--- src/rtl/fetch_unit_pkg.sv ---
// Shared definitions for the instruction fetch unit: FSM state encoding,
// default widths and the sequential PC step.
package fetch_unit_pkg;

  localparam int unsigned DEF_ADDRESS_WIDTH = 32;
  localparam int unsigned DEF_DATA_WIDTH    = 32;
  localparam int unsigned PC_INCR           = 4;

  typedef enum logic [1:0] {
    IDLE     = 2'd0,
    WAIT_GNT = 2'd1,
    WAIT_RSP = 2'd2,
    DROP     = 2'd3
  } fetch_state_e;

endpackage

--- src/rtl/fetch_unit_fifo.sv ---
// Two-entry FIFO holding fetched {instruction, pc} pairs for decode.
// Flush wins over push/pop; push is accepted when full only if a pop
// frees a slot in the same cycle.
module fetch_fifo #(
  parameter int unsigned WIDTH = 64
) (
  input  logic             clk,
  input  logic             rst,
  input  logic             push_i,
  input  logic             pop_i,
  input  logic             flush_i,
  input  logic [WIDTH-1:0] data_i,
  output logic [WIDTH-1:0] data_o,
  output logic             full_o,
  output logic             empty_o,
  output logic [1:0]       count_o
);

  logic [WIDTH-1:0] mem_q [2];
  logic [WIDTH-1:0] mem_d [2];
  logic             rd_ptr_q, rd_ptr_d;
  logic             wr_ptr_q, wr_ptr_d;
  logic [1:0]       count_q, count_d;
  logic             push_ok, pop_ok;

  assign empty_o = (count_q == 2'd0);
  assign full_o  = (count_q == 2'd2);
  assign count_o = count_q;
  assign data_o  = mem_q[rd_ptr_q];

  // Next-state for storage, pointers and occupancy.
  always_comb begin
    mem_d    = mem_q;
    rd_ptr_d = rd_ptr_q;
    wr_ptr_d = wr_ptr_q;
    count_d  = count_q;
    pop_ok   = pop_i && !empty_o;
    push_ok  = push_i && (!full_o || pop_ok);
    if (flush_i) begin
      rd_ptr_d = 1'b0;
      wr_ptr_d = 1'b0;
      count_d  = 2'd0;
    end else begin
      if (push_ok) begin
        mem_d[wr_ptr_q] = data_i;
        wr_ptr_d        = wr_ptr_q + 1'b1;
      end
      if (pop_ok) begin
        rd_ptr_d = rd_ptr_q + 1'b1;
      end
      case ({push_ok, pop_ok})
        2'b10:   count_d = count_q + 2'd1;
        2'b01:   count_d = count_q - 2'd1;
        default: count_d = count_q;
      endcase
    end
  end

  // State registers; storage cleared on reset so the head reads zero.
  always_ff @(posedge clk) begin
    if (rst) begin
      mem_q    <= '{default: '0};
      rd_ptr_q <= 1'b0;
      wr_ptr_q <= 1'b0;
      count_q  <= 2'd0;
    end else begin
      mem_q    <= mem_d;
      rd_ptr_q <= rd_ptr_d;
      wr_ptr_q <= wr_ptr_d;
      count_q  <= count_d;
    end
  end

endmodule

--- src/rtl/fetch_unit.sv ---
// Instruction fetch unit: issues one instruction-memory request at a time,
// tags each response with its granted PC, buffers up to two fetched words
// and steers the next PC (sequential, hold, or redirect target).
//
// Decode channel handshake: instr_valid_o/instr_o/instr_pc_o present the FIFO
// head; a word transfers on a rising edge where instr_valid_o && instr_ready_i
// (and no redirect). While valid is high and ready is low the payload holds.
module fetch_unit
  import fetch_unit_pkg::*;
#(
  parameter int unsigned ADDRESS_WIDTH = DEF_ADDRESS_WIDTH,
  parameter int unsigned DATA_WIDTH    = DEF_DATA_WIDTH
) (
  input  logic                     clk,
  input  logic                     rst,
  input  logic [ADDRESS_WIDTH-1:0] address_i,
  output logic [ADDRESS_WIDTH-1:0] pc_next_o,
  input  logic                     redirect_i,
  input  logic [ADDRESS_WIDTH-1:0] redirect_addr_i,
  output logic                     imem_req_o,
  output logic [ADDRESS_WIDTH-1:0] imem_addr_o,
  input  logic                     imem_gnt_i,
  input  logic                     imem_rvalid_i,
  input  logic [DATA_WIDTH-1:0]    imem_rdata_i,
  output logic                     instr_valid_o,
  output logic [DATA_WIDTH-1:0]    instr_o,
  output logic [ADDRESS_WIDTH-1:0] instr_pc_o,
  input  logic                     instr_ready_i,
  output fetch_state_e             state_o
);

  localparam logic [ADDRESS_WIDTH-1:0] PC_STEP = ADDRESS_WIDTH'(PC_INCR);
  localparam int unsigned ENTRY_W = DATA_WIDTH + ADDRESS_WIDTH;

  fetch_state_e             state_q, state_d;
  logic [ADDRESS_WIDTH-1:0] tag_q, tag_d;
  logic                     grant_taken;
  logic                     push;
  logic                     pop;
  logic                     outstanding;
  logic                     issue_ok;
  logic                     fifo_full;
  logic                     fifo_empty;
  logic [1:0]               fifo_count;
  logic [ENTRY_W-1:0]       fifo_head;

  assign state_o     = state_q;
  assign imem_addr_o = address_i;
  assign outstanding = (state_q == WAIT_RSP) || (state_q == DROP);
  assign issue_ok    = (({1'b0, fifo_count} + {2'b00, outstanding}) < 3'd2);

  // FSM next state, request strobe and response capture; redirect dominates.
  always_comb begin
    state_d     = state_q;
    tag_d       = tag_q;
    imem_req_o  = 1'b0;
    grant_taken = 1'b0;
    push        = 1'b0;
    case (state_q)
      IDLE: begin
        if (!redirect_i && issue_ok) state_d = WAIT_GNT;
      end
      WAIT_GNT: begin
        imem_req_o = !rst;
        if (imem_gnt_i) begin
          grant_taken = 1'b1;
          tag_d       = address_i;
          state_d     = redirect_i ? DROP : WAIT_RSP;
        end else if (redirect_i) begin
          state_d = IDLE;
        end
      end
      WAIT_RSP: begin
        if (imem_rvalid_i) begin
          // A response landing with a redirect is stale: discard it, but the
          // transaction is complete so there is nothing left to drop.
          state_d = IDLE;
          push    = !redirect_i && !fifo_full;
        end else if (redirect_i) begin
          state_d = DROP;
        end
      end
      DROP: begin
        if (imem_rvalid_i) state_d = IDLE;
      end
      default: state_d = IDLE;
    endcase
  end

  // Next-PC steering: pc_counter owns the reset value, so hold during reset.
  always_comb begin
    pc_next_o = address_i;
    if (!rst) begin
      if (redirect_i)       pc_next_o = redirect_addr_i;
      else if (grant_taken) pc_next_o = address_i + PC_STEP;
    end
  end

  // FSM state and response tag registers.
  always_ff @(posedge clk) begin
    if (rst) begin
      state_q <= IDLE;
      tag_q   <= '0;
    end else begin
      state_q <= state_d;
      tag_q   <= tag_d;
    end
  end

  assign instr_valid_o = !fifo_empty && !rst;
  assign pop           = instr_valid_o && instr_ready_i && !redirect_i;
  assign instr_o       = rst ? '0 : fifo_head[ENTRY_W-1:ADDRESS_WIDTH];
  assign instr_pc_o    = rst ? '0 : fifo_head[ADDRESS_WIDTH-1:0];

  fetch_fifo #(
    .WIDTH(ENTRY_W)
  ) u_fifo (
    .clk     (clk),
    .rst     (rst),
    .push_i  (push),
    .pop_i   (pop),
    .flush_i (redirect_i),
    .data_i  ({imem_rdata_i, tag_q}),
    .data_o  (fifo_head),
    .full_o  (fifo_full),
    .empty_o (fifo_empty),
    .count_o (fifo_count)
  );

endmodule

--- config.mk ---
export PLATFORM = asap7
export DESIGN_NAME = fetch_unit
export DESIGN_NICKNAME = d
export VERILOG_FILES = /design/src/rtl/fetch_unit_pkg.sv /design/src/rtl/fetch_unit_fifo.sv /design/src/rtl/fetch_unit.sv
export SDC_FILE = /design/constraint.sdc
export NUM_CORES = 1
export LEC_CHECK = 0
export ABC_AREA = 1
export BUFFER_PORTS_ARGS = -buffer_cell BUFx4_ASAP7_75t_R
export CAP_MARGIN = 20
export CORE_UTILIZATION = 60
export CORNER = BC
export CTS_CLUSTER_DIAMETER = 15
export DETAILED_ROUTE_END_ITERATION = 10
export HOLD_SLACK_MARGIN = 2.0
export PLACE_DENSITY = 0.91
export RECOVER_POWER = 25
export SLEW_MARGIN = 25
export SYNTH_ARGS = -nofsm -noshare
export SYNTH_HDL_FRONTEND = slang
export SYNTH_SLANG_ARGS = --single-unit
--- constraint.sdc ---
# times in ps, capacitances in fF
create_clock -name clk -period 450 [get_ports clk]
set_input_delay 90 -clock clk [delete_from_list [all_inputs] [get_ports clk]]
set_output_delay 90 -clock clk [all_outputs]
set_load 1 [all_outputs]
Yosys cells after proc, flatten, opt, wreduce, memory -nomap -nowiden
Index checks and enable logic that the tools add are counted.

ROM bits: 0. Output and inout bits: 132. Latch bits: 0. Word-level logic and storage cells: 76. Bits in writable memories: 0. Memories: 0. Register bits: 166.

Eq/ne operators: 10. Shift-type cells: 0. Muxes and demuxes: 25. Div/mod/pow operators: 0. Multiply operators: 0. Magnitude comparators: 4. Add/subtract/negate cells: 6. Bitwise gates (word level): 3. Reduce and logical (&&, ||, !) cells: 21.

Operators by type and width (count): 64-bit 2-to-1 mux (4); 32-bit 2-to-1 mux (5); 128-bit bitwise mux (1); 64-bit demux with 1-bit select (1); 32-bit by 3-bit adder with 32-bit output, second input constant (1); 2-bit 2-to-1 mux (6); 2-bit equality test, second input constant (4); 1-bit logical AND (8); 2-bit one-hot mux with 4 select lines (1); 1-bit 2-to-1 mux (6); 3-bit inequality test, second input constant (2); 2-bit by 1-bit equality test with 1-bit output, second input constant (2); 2-bit greater-or-equal comparator, second input constant (2); 1-bit logical NOT (4); 2-bit logical NOT (2); 2-bit inequality test, second input constant (2); 1-bit NOT with 2-bit output (2); 2-bit one-hot mux with 2 select lines (1); 2-bit AND reduction (2); 4-bit AND reduction (1); 2-bit by 1-bit adder with 3-bit output (1); 3-bit by 2-bit < comparator with 1-bit output, second input constant (1); 1-bit adder, second input constant (2); 2-bit by 1-bit adder with 2-bit output, second input constant (1); 6 further kinds (7).

Logic depth before layout (Yosys ltp)
Gate-level depths: netlist (run 1).

Word-level depth: 10. Gate-level depth with buffers: 10. Mapped depth without buffers: 9.

Cells and area by module
A second synthesis (run 1) with hierarchy kept.

Cells, all modules: 1380. Area total of the unflattened synthesis: 167.568 um2.

Modules (own cells, without submodules): fetch_fifo (cells an instance 826, area an instance 110.633 um2, times used 1, sequential area each 38.491 um2); fetch_unit (cells an instance 554, area an instance 56.935 um2, times used 1, sequential area each 9.914 um2).

Worst setup path before layout (run 1)
No wires, ideal clock.

Path type: in2out. From: input port address_i[5]. To: output port pc_next_o[20]. Stages: 8. Data arrival time: 223.9 ps. Path slack: 136.1 ps. Cell sequence: BUFx3 NAND2x2 NOR2x1 NAND2x2 NOR3x1 NAND2x2 XOR2x2 OAI21x1.

Cells in the longest elaborated chain, start to end: 4.

RTL lines: start, declared (RTL line fetch_unit.sv:16) `input logic [ADDRESS_WIDTH-1:0] address_i,`; 32-bit by 3-bit adder with 32-bit output (RTL line fetch_unit.sv:95) `else if (grant_taken) pc_next_o = address_i + PC_STEP;`; 32-bit 2-to-1 mux (RTL line fetch_unit.sv:95); 32-bit 2-to-1 mux (RTL line fetch_unit.sv:94) `if (redirect_i) pc_next_o = redirect_addr_i;`; 32-bit 2-to-1 mux (RTL line fetch_unit.sv:93) `if (!rst) begin`; end, declared (RTL line fetch_unit.sv:17) `output logic [ADDRESS_WIDTH-1:0] pc_next_o,`.

Every way passes these cells.

Final worst setup path (run 1)
From: register state_q[0], in the netlist state_o[0]. To: output port pc_next_o[23].

Cells in the longest elaborated chain, start to end: 5.

RTL lines: start, declared (RTL line fetch_unit.sv:35) `fetch_state_e state_q, state_d;`; start signal, assigned (RTL line fetch_unit.sv:105) `state_q <= state_d;`; 2-bit by 1-bit equality test with 1-bit output (RTL line fetch_unit.sv:59) `case (state_q)`; 1-bit 2-to-1 mux (RTL line fetch_unit.sv:59); 32-bit 2-to-1 mux (RTL line fetch_unit.sv:95); 32-bit 2-to-1 mux (RTL line fetch_unit.sv:94); 32-bit 2-to-1 mux (RTL line fetch_unit.sv:93).

Every way passes these cells.

==> metrics.yaml, run 1 <==
sta:
  period_needed_ps: 421
  holdWs_ps: 48.3
  max_slew.worst_pin.slew_ps: 207
  fin_ws_ps: 28.8
  grt_setup_unrepaired: "false"
  fin_tns_setup_ps: 0
  fin_skew_ps: 7.82
  drv_slew: 0
  fmax_ghz: 2.37
  finalSetupViolations: 0
  finalHoldViolations: 0
  finalCritPeriodShare: 0.936
  slew_headroom: 0.352
placement:
  place.gp.congestion: 0.540
  dp_hpwl_um: 2030
  placed_area_um2: 154
  post-place-ws_ps: 78.1
  io_buffers: 233
pwr:
  p_int_uw: 992
  swShare: 0.274
  ir_drop_mv: 3.52
  p_leak_nw: 104
  power.density_nw_per_um2: 8500
  pwr-share-clk: 0.391
  p_switching_uw: 374
  combPwrFrac: 0.174
  seqPwrFrac: 0.435
routing:
  drtPass1Iterations: 4
  drtIter0Drc: 238
  dr.max_layer_used: "M5"
  vias_per_cell: 7.66
  vias: 10141
  drt-m2-wl_um: 1070
  drc: 0
  wl_per_cell_um: 2.19
  final_antenna_net_count: 0
  route.m4.wl_um: 385
  totalWireLength_um: 2900
  dr_wl_m3_um: 1360
setup_path:
  end_kind: "output pin"
  r2r-start: "state_o[0]"
  ff2ff_path_depth: 7
  crit_path_start_kind: "flip-flop"
  critPathMaxStageDelay_ps: 66
  cp_max_fo: 29
  worstPathArrival_ps: 331
  crit_slowest_cell: "AND3x1"
  cp_common_cell: "AND3x1"
  reg2reg_slack_ps: 150
  critical_path.cell_chain: "INVx1, AND3x1, BUFx6f, AND3x1, XNOR2x2, OAI21x1, BUFx4"
  worstPathRequired_ps: 360
  crit_type: "reg2out"
  reg2reg_to: "u_fifo.mem_q[42]"
die:
  chipWidth_um: 17.1
  die_area_um2: 293
  rows: 55
  io_pins: 234
  die_h_um: 17.1
  core_area_um2: 224
  start_util: 0.612
global_routing:
  grt_pass1_wl_um: 4630
  grt_max_degree: 87
  grt_overflow: 0
  gr-usage-all-layers: 0.118
  grt_pass1_vias: 9294
final_layout:
  syn_to_final_growth_pct: 17.3
  fill_cells: 1114
  seq_area_um2: 48.4
  num_antenna_cells: 0
  multiInputGateArea_um2: 74.5
  drive_gt1_frac: 0.432
  stdcell_area_um2: 161
  layout_common_cells: "233 x BUFx4, 178 x NAND2x1, 165 x DFFHQNx1"
  final_common_cell: "BUFx4"
  nNetsFinal: 1303
hold_path:
  min_from: "tag_q[27]"
  hold_path_class: "reg2reg"
  holdPathEnd: "tag_q[27]"
  worstHoldPathCells: 2
run:
  drv_cap: 0
clocking:
  cts_sinks: 166
  cts_setup_buffers: 0
  cts.htree.levels: 4
  cts-buffers-inserted: 17
  cts_buffer_depth: 2
  hold_buffers: 0
  post_cts_resized: 0
  clock_latency_ps: 66
  root_buffer: "BUFx4"
  path_clk_slew_ps: 16
  cts_tree: "built"
outcome:
  status: "finished clean"
logic_synthesis:
  netlist_instances: 1058
  yosysWarnings: 1
  syn_avg_cell_area_um2: 0.129
  yosys_register_bits: 166
  ys_seq_area_frac: 0.353
  synth_area_um2: 137
  synth.distinct_cells: 35
  syn-num-nets: 1160
per-layer routing:
metal,track usage,up-vias
M1,-,3891
M2,0.278,5388
M3,0.222,744
M4,0.0507,118
M5,0.0259,0
M6,0,0
M7,0,-
logic make-up (layout without fill, tap and decap cells):
group / count (synthesis) / count (layout) / share of synthesized area
AO/OA/AOI/OAI: 395 / 395 / 0.317
AND/OR/NAND/NOR: 289 / 289 / 0.200
buffers and inverters: 185 / 341 / 0.102
flip-flops: 166 / 166 / 0.353
XOR/XNOR: 23 / 23 / 0.0272
final cells by class:
class	instances	share of cell area
multi-input cells	707	0.464
flip-flops and latches	166	0.301
repair buffers	249	0.158
clock buffers	19	0.0251
well taps	110	0.0200
inverters	60	0.0167
clock inverters	13	0.0145
critical path: cells and delay by family, from the launching register on:
family                    cells  cell delay (ps)
buffers and inverters         3               85
AOI/OAI and AO/OA             1                8
and+or+nand+nor               2               89
DFF                           1               49
xor gates and xnor gates      1               26
power groups by stage:
stage	registers, mW	logic [mW]	clock network (mW)
final	0.595	0.237	0.534
after global routing	0.595	0.247	0.551
after CTS	0.596	0.237	0.535
after detailed placement	0.614	0.236	0
after global placement	0.614	0.234	0
after floorplan	0.613	0.156	0
through the flow:
stage,cells,utilization,total power [mW]
CTS,1324,0.719,1.37
finish,1324,0.718,1.37
detailed placement,1292,0.690,0.850
global route,1324,0.718,1.39
global placement,1292,0.690,0.848
floorplan,1058,-,0.769
sequential cells by signal, summed over array words and instances, names as in the netlist:
register,count
u_fifo.wr_ptr_q,1
u_fifo.count_o,2
tag_q,32
u_fifo.mem_q,128
u_fifo.rd_ptr_q,1
state_o,2
worst max-delay path by stage:
stage	startpoint	end	slack, ps
2_1_floorplan	address_i[5]	pc_next_o[20]	136
3_3_place_gp	imem_gnt_i	pc_next_o[23]	78
3_5_place_dp	imem_gnt_i	pc_next_o[23]	78
4_1_cts	state_o[1]	pc_next_o[30]	45
5_1_grt	state_o[0]	pc_next_o[23]	22
6_report	state_o[0]	pc_next_o[23]	29
synth_stat cells:
cell | instances | area (µm²)
NAND2x1 | 177 | 15.5
DFFHQNx1 | 166 | 48.4
OA211x2 | 129 | 15.0
BUFx2 | 92 | 6.71
AO21x1 | 87 | 7.61
AOI21x1 | 68 | 7.93
OA21x2 | 61 | 6.23
INVx1 | 57 | 2.49
NOR2x1 | 39 | 3.41
OAI21x1 | 19 | 2.22
AND2x2 | 17 | 1.49
AND3x1 | 17 | 1.49
AOI22x1 | 17 | 2.48
XOR2x2 | 15 | 2.41
BUFx3 | 13 | 1.14
AO22x1 | 11 | 1.44
NOR3x1 | 11 | 1.76
NAND3x1 | 10 | 1.60
BUFx6f | 8 | 1.17
NAND2x2 | 8 | 1.17
BUFx12f | 6 | 1.57
BUFx4f | 6 | 0.700
XNOR2x2 | 6 | 0.962
AO221x1 | 3 | 0.437
OR2x2 | 3 | 0.262
AND4x1 | 2 | 0.204
OR4x1 | 2 | 0.204
AND4x2 | 1 | 0.117
INVx2 | 1 | 0.0583
INVx3 | 1 | 0.0729
INVx4 | 1 | 0.0875
NOR2x2 | 1 | 0.146
OR3x1 | 1 | 0.0875
XNOR2x1 | 1 | 0.175
XOR2x1 | 1 | 0.175
(Power assumes the default switching activity.)
==> run 2: changes to the inputs <==
==> constraint.sdc (replaced) <==
# times in ps, capacitances in fF
create_clock -name clk -period 450 [get_ports clk]
set_input_delay 90 -clock clk [delete_from_list [all_inputs] [get_ports clk]]
set_output_delay 90 -clock clk [all_outputs]
set_load 2 [all_outputs]
==> metrics.yaml, run 2 (synthesis gave the netlist of run 1 again) <==
outcome:
  status: "finished clean"
die:
  io_pins: 234  # unchanged
  start_util: 0.612  # unchanged
  core_area_um2: 224  # unchanged
  rows: 55  # unchanged
  die_area_um2: 293  # unchanged
  chipWidth_um: 17.1  # unchanged
  die_h_um: 17.1  # unchanged
routing:
  wl_per_cell_um: 2.21  # +1.1%
  drtPass1Iterations: 4  # unchanged
  totalWireLength_um: 2930  # +1.2%
  drtIter0Drc: 307  # +29%
  final_antenna_net_count: 0  # unchanged
  vias_per_cell: 7.82  # +2.0%
  drc: 0  # unchanged
  vias: 10356  # +2.1%
clocking:
  clock_latency_ps: 64  # -2 ps
  cts_sinks: 166  # unchanged
  cts_setup_buffers: 0  # unchanged
  cts_tree: "built"
  cts-buffers-inserted: 17  # unchanged
  root_buffer: "BUFx4"
  post_cts_resized: 0  # unchanged
  cts_buffer_depth: 2  # unchanged
  cts.htree.levels: 4  # unchanged
  hold_buffers: 0  # unchanged
  path_clk_slew_ps: 16  # about the same
setup_path:
  cp_common_cell: "AND3x1"
  reg2reg_slack_ps: 114  # -36 ps
  worstPathRequired_ps: 360  # about the same
  critPathMaxStageDelay_ps: 66  # about the same
  cp_max_fo: 29  # unchanged
  crit_path_start_kind: "flip-flop"
  end_kind: "output pin"
  ff2ff_path_depth: 7  # unchanged
  crit_type: "reg2out"
  critical_path.cell_chain: "INVx1, AND3x1, BUFx6f, AND3x1, XNOR2x2, OAI21x1, BUFx4"
  crit_slowest_cell: "AND3x1"
  worstPathArrival_ps: 331  # about the same
final_layout:
  regMostFlops: "u_fifo.mem_q"
  stdcell_area_um2: 161  # about the same
  layout_common_cells: "233 x BUFx4, 178 x NAND2x1, 165 x DFFHQNx1"
  syn_to_final_growth_pct: 17.3  # about the same
  final_common_cell: "BUFx4"
  drive_gt1_frac: 0.433  # +0.000467
  fill_cells: 1069  # -4.0%
  utilization: 0.718  # about the same
  top_regs: "u_fifo.mem_q (128), tag_q (32)"
  largest_register_ffs: 128  # unchanged
  nNetsFinal: 1304  # +0.077%
  num_antenna_cells: 0  # unchanged
sta:
  fin_tns_setup_ps: 0  # unchanged
  finalSetupViolations: 0  # unchanged
  period_needed_ps: 421  # -0.265 ps
  fin_skew_ps: 5.32  # -2.50 ps
  grt_setup_unrepaired: "false"
  fmax_ghz: 2.38  # about the same
  finalHoldViolations: 0  # unchanged
  max_slew.worst_pin.slew_ps: 282  # +75.2 ps
  slew_headroom: 0.117  # -0.235
  finalCritPeriodShare: 0.936  # about the same
  drv_slew: 0  # unchanged
hold_path:
  worstHoldPathCells: 2  # unchanged
  hold_path_class: "reg2reg"
global_routing:
  grt_overflow: 0  # unchanged
  gr-usage-all-layers: 0.120  # +0.00199
  grt_pass1_vias: 9501  # +2.2%
  grt_max_degree: 87  # unchanged
  grt_pass1_wl_um: 4690  # +1.1%
pwr:
  power.density_nw_per_um2: 8500  # about the same
  p_leak_nw: 104  # +0.15%
  ir_drop_mv: 3.86  # +9.6%
placement:
  placed_area_um2: 155  # about the same
  io_buffers: 233  # unchanged
  dp_hpwl_um: 2050  # +0.89%
  place.gp.congestion: 0.537  # -0.65%
run:
  drv_cap: 0  # unchanged
==> run 2: area by class of cell <==
class                   count  area, µm²  share of cell area
multi-input cells         707       74.5               0.464
flip-flops and latches    166       48.4               0.301
repair buffers            250       25.6               0.159
clock buffers              20       4.16              0.0259
well taps                 110       3.21              0.0200
inverters                  60       2.68              0.0167
clock inverters            12       2.13              0.0132
==> run 2: final timing paths <==
kind	to	startpoint
setup reg to reg	u_fifo.mem_q[23]	state_o[0]
setup / recovery	pc_next_o[23]	state_o[0]
hold reg to reg	tag_q[18]	tag_q[18]
hold / removal	tag_q[18]	tag_q[18]
==> run 2: worst max-delay path, delay by kind of cell (launching register included) <==
family / cells / cell delay [ps]
flip-flops: 1 / 49
AO/OA/AOI/OAI: 1 / 8
XOR/XNOR: 1 / 26
buffers and inverters: 3 / 85
AND/OR/NAND/NOR: 2 / 90
==> run 2: power by group <==
group | switching [mW] | internal (mW) | total [mW]
registers | 0.00962 | 0.585 | 0.595
logic | 0.119 | 0.126 | 0.245
clock network | 0.245 | 0.282 | 0.527
==> run 2: per-stage QoR <==
| step | instances | hold WS [ps] | total power, mW | worst slack [ps] |
|---|---|---|---|---|
| finish | 1325 | 48.4 | 1.37 | 29.0 |
| global route | 1325 | 48.5 | 1.39 | 19.4 |
| CTS | 1325 | 47.3 | 1.37 | 42.9 |
| detailed placement | 1293 | 48.0 | 0.857 | 75.9 |
| global placement | 1293 | 47.8 | 0.855 | 77.2 |
| floorplan | 1058 | 46.8 | 0.777 | 134 |
==> run 2: per-layer routing <==
metal  up-vias  wire length [µm]  global-route usage
M1        3892                 -                   -
M2        5600              1070               0.285
M3         747              1390               0.225
M4         117               383              0.0470
M5           0                85              0.0289
M6           0                 0                   0
M7           -                 0                   0
==> run 3: changes to the inputs <==
ABC_AREA = 0   (was 1)
==> metrics.yaml, run 3 <==
logic_synthesis:
  yosys.area_share.xor_xnor: 0.00484  # -0.0223
  yosys_register_bits: 166  # unchanged
  synthFlopType: "DFFHQNx1"
  synth.distinct_cells: 38  # +8.6%
  synth_most_common_cell: "OA211x2"
  yosysTopAreaCellShare: 0.366  # +0.0121
  synthAdderAreaFrac: 0  # unchanged
  synthTopCellsByArea: "DFFHQNx1 37%, OA211x2 20%, NAND2x1 13%"
  synth_comb_area_leader: "compound AO/OA/AOI/OAI gates"
  synthSimpleGateAreaFrac: 0.231  # +0.0303
  syn-num-nets: 1173  # +1.1%
  yosysWarnings: 1  # unchanged
  synth_top_cell_by_area: "DFFHQNx1"
  synthTopCellsByCount: "225 x OA211x2, 195 x NAND2x1, 166 x DFFHQNx1"
  async_reset_ff_frac: 0  # unchanged
  syn_avg_cell_area_um2: 0.124  # -4.5%
  synth_compound_area_frac: 0.283  # -0.0341
  synth_area_um2: 132  # -3.3%
  ys_seq_area_frac: 0.366  # +0.0121
  netlist_instances: 1071  # +1.2%
pwr:
  ir_drop_mv: 4.69  # +22%
  seqPwrFrac: 0.448  # +0.013
  power.density_nw_per_um2: 8390  # -1.3%
  pwr-share-clk: 0.408  # +0.022
  swShare: 0.262  # -0.0113
  p_int_uw: 977  # -1.5%
  combPwrFrac: 0.144  # -0.035
  p_leak_nw: 111  # +6.9%
  p_switching_uw: 347  # -7.0%
placement:
  place.gp.congestion: 0.588  # +9.5%
  io_buffers: 233  # unchanged
  placed_area_um2: 152  # -1.8%
  dp_hpwl_um: 2080  # +1.2%
sta:
  slew_headroom: 0.313  # +0.196
  finalCritPeriodShare: 0.886  # -0.0498
  max_slew.worst_pin.slew_ps: 220  # -62.8 ps
  fin_skew_ps: 6.26  # +0.936 ps
  fmax_ghz: 2.51  # +5.6%
  finalHoldViolations: 0  # unchanged
  period_needed_ps: 399  # -22.4 ps
  fin_tns_setup_ps: 0  # unchanged
  grt_setup_unrepaired: "false"
  drv_slew: 0  # unchanged
  holdWs_ps: 49.1  # +0.697 ps
  finalSetupViolations: 0  # unchanged
die:
  rows: 54  # -1.8%
  die_area_um2: 284  # -2.9%
  start_util: 0.614  # +0.00176
  die_h_um: 16.9  # -1.5%
  io_pins: 234  # unchanged
  chipWidth_um: 16.9  # -1.5%
  core_area_um2: 216  # -3.6%
clocking:
  cts_buffer_depth: 2  # unchanged
  cts_setup_buffers: 0  # unchanged
  cts_sinks: 166  # unchanged
  root_buffer: "BUFx4"
  hold_buffers: 0  # unchanged
  post_cts_resized: 0  # unchanged
  cts_tree: "built"
  path_clk_slew_ps: 14  # -3 ps
  cts-buffers-inserted: 17  # unchanged
  clock_latency_ps: 64  # about the same
  cts.htree.levels: 4  # unchanged
final_layout:
  largest_register_ffs: 128  # unchanged
  utilization: 0.732  # +0.0137
  regMostFlops: "u_fifo.mem_q"
  num_antenna_cells: 0  # unchanged
  final_common_cell: "BUFx4"
  nNetsFinal: 1318  # +1.1%
  fill_cells: 1093  # +2.2%
  drive_gt1_frac: 0.502  # +0.0691
  layout_common_cells: "232 x BUFx4, 225 x OA211x2, 195 x NAND2x1"
  stdcell_area_um2: 158  # -1.7%
  top_regs: "u_fifo.mem_q (128), tag_q (32)"
  syn_to_final_growth_pct: 19.2
global_routing:
  gr-usage-all-layers: 0.121  # +0.00156
  grt_use_m4: 0.0486  # +0.00162
  grt_overflow: 0  # unchanged
  m3_usage: 0.224  # -0.00102
  busiest_layer: "M2"
  grt_pass1_wl_um: 4540  # -3.1%
  grt_pass1_vias: 9305  # -2.1%
  grt_max_degree: 73  # -16%
  use_m2: 0.287  # +0.00152
setup_path:
  crit_slowest_cell: "OA211x2"
  worstPathArrival_ps: 309  # -22 ps
  worstPathRequired_ps: 360  # about the same
  crit_path_start_kind: "input pin"
  critical_path.cell_chain: "BUFx2, INVx3, BUFx6f, OA211x2, BUFx4"
  critPathMaxStageDelay_ps: 47  # -19 ps
  end_kind: "output pin"
  crit_type: "in2out"
  cp_max_fo: 72  # +150%
routing:
  wl_per_cell_um: 2.17  # -1.8%
  vias: 10280  # -0.73%
  drc: 0  # unchanged
  dr_wl_m3_um: 1340  # -3.4%
  vias_per_cell: 7.69  # -1.6%
  drt-m2-wl_um: 1070  # unchanged
  final_antenna_net_count: 0  # unchanged
  drtIter0Drc: 358  # +17%
  drtPass1Iterations: 4  # unchanged
  totalWireLength_um: 2910  # -0.89%
  route.m4.wl_um: 363  # -5.2%
outcome:
  status: "finished clean"
run:
  drv_cap: 0  # unchanged
hold_path:
  hold_path_class: "in2reg"
==> run 3: changes by cell type after synthesis, sizes merged, moves of 11 or more <==
| cell | before | now |
|---|---|---|
| OR2 | 3 | 34 |
| AO21 | 87 | 9 |
| OA211 | 129 | 225 |
| INV | 60 | 134 |
| XOR2 | 16 | 2 |
| OA21 | 61 | 18 |
| OA22 | 0 | 14 |
| AND4 | 3 | 24 |
| NOR3 | 11 | 0 |
| NOR2 | 40 | 4 |
| OR3 | 1 | 19 |
| AOI211 | 0 | 13 |
| AOI21 | 68 | 2 |
| OAI21 | 19 | 5 |
==> run 3: through the flow <==
step | setup WS, ps | instances | total power [mW]
2_1_floorplan | 127 | 1071 | 0.723
3_3_place_gp | 79.2 | 1305 | 0.799
3_5_place_dp | 77.7 | 1305 | 0.800
4_1_cts | 72.9 | 1337 | 1.33
5_1_grt | 51.8 | 1337 | 1.35
6_report | 51.4 | 1337 | 1.33
==> run 3: per-layer routing <==
layer	up-vias	part of all wire
M1	3976	-
M2	5419	0.37
M3	727	0.46
M4	158	0.12
M5	0	0.043
M6	0	0
M7	-	0
==> run 3: area by class of cell <==
type | count | area (µm²) | share of cell area
multi-input cells | 648 | 68.6 | 0.435
flip-flops and latches | 166 | 48.4 | 0.307
repair buffers | 249 | 25.5 | 0.161
inverters | 134 | 5.93 | 0.0376
clock buffers | 20 | 4.36 | 0.0276
well taps | 108 | 3.15 | 0.0199
clock inverters | 12 | 1.88 | 0.0119
==> run 3: path summary, 6_finish.rpt <==
path                        start              end  slack (ps)  depth (start not counted)
setup / recovery              rst   instr_pc_o[12]          51                          5
hold / removal      imem_rvalid_i       state_o[0]          49                          3
setup reg to reg       state_o[1]        tag_q[14]         147                          5
hold reg to reg   u_fifo.wr_ptr_q  u_fifo.wr_ptr_q          51                          2
==> run 3: critical path: cells and delay by family <==
kind	cells	cell delay, ps
compound gates	1	47
buf+inv	4	141
==> run 3: cells by family (layout without fill, tap and decap cells) <==
group	after synthesis	count (layout)
simple gates	333	333
buf+inv	257	415
compound gates	311	311
xor+xnor	4	4
flops	166	166
==> run 3: power by group through the flow <==
stage               Combinational (mW)  Sequential, mW  Clock (mW)
global placement                 0.187           0.612           0
global route                     0.197           0.594       0.558
finish                           0.191           0.594       0.540
CTS                              0.189           0.594       0.542
floorplan                        0.114           0.609           0
detailed placement               0.188           0.612           0
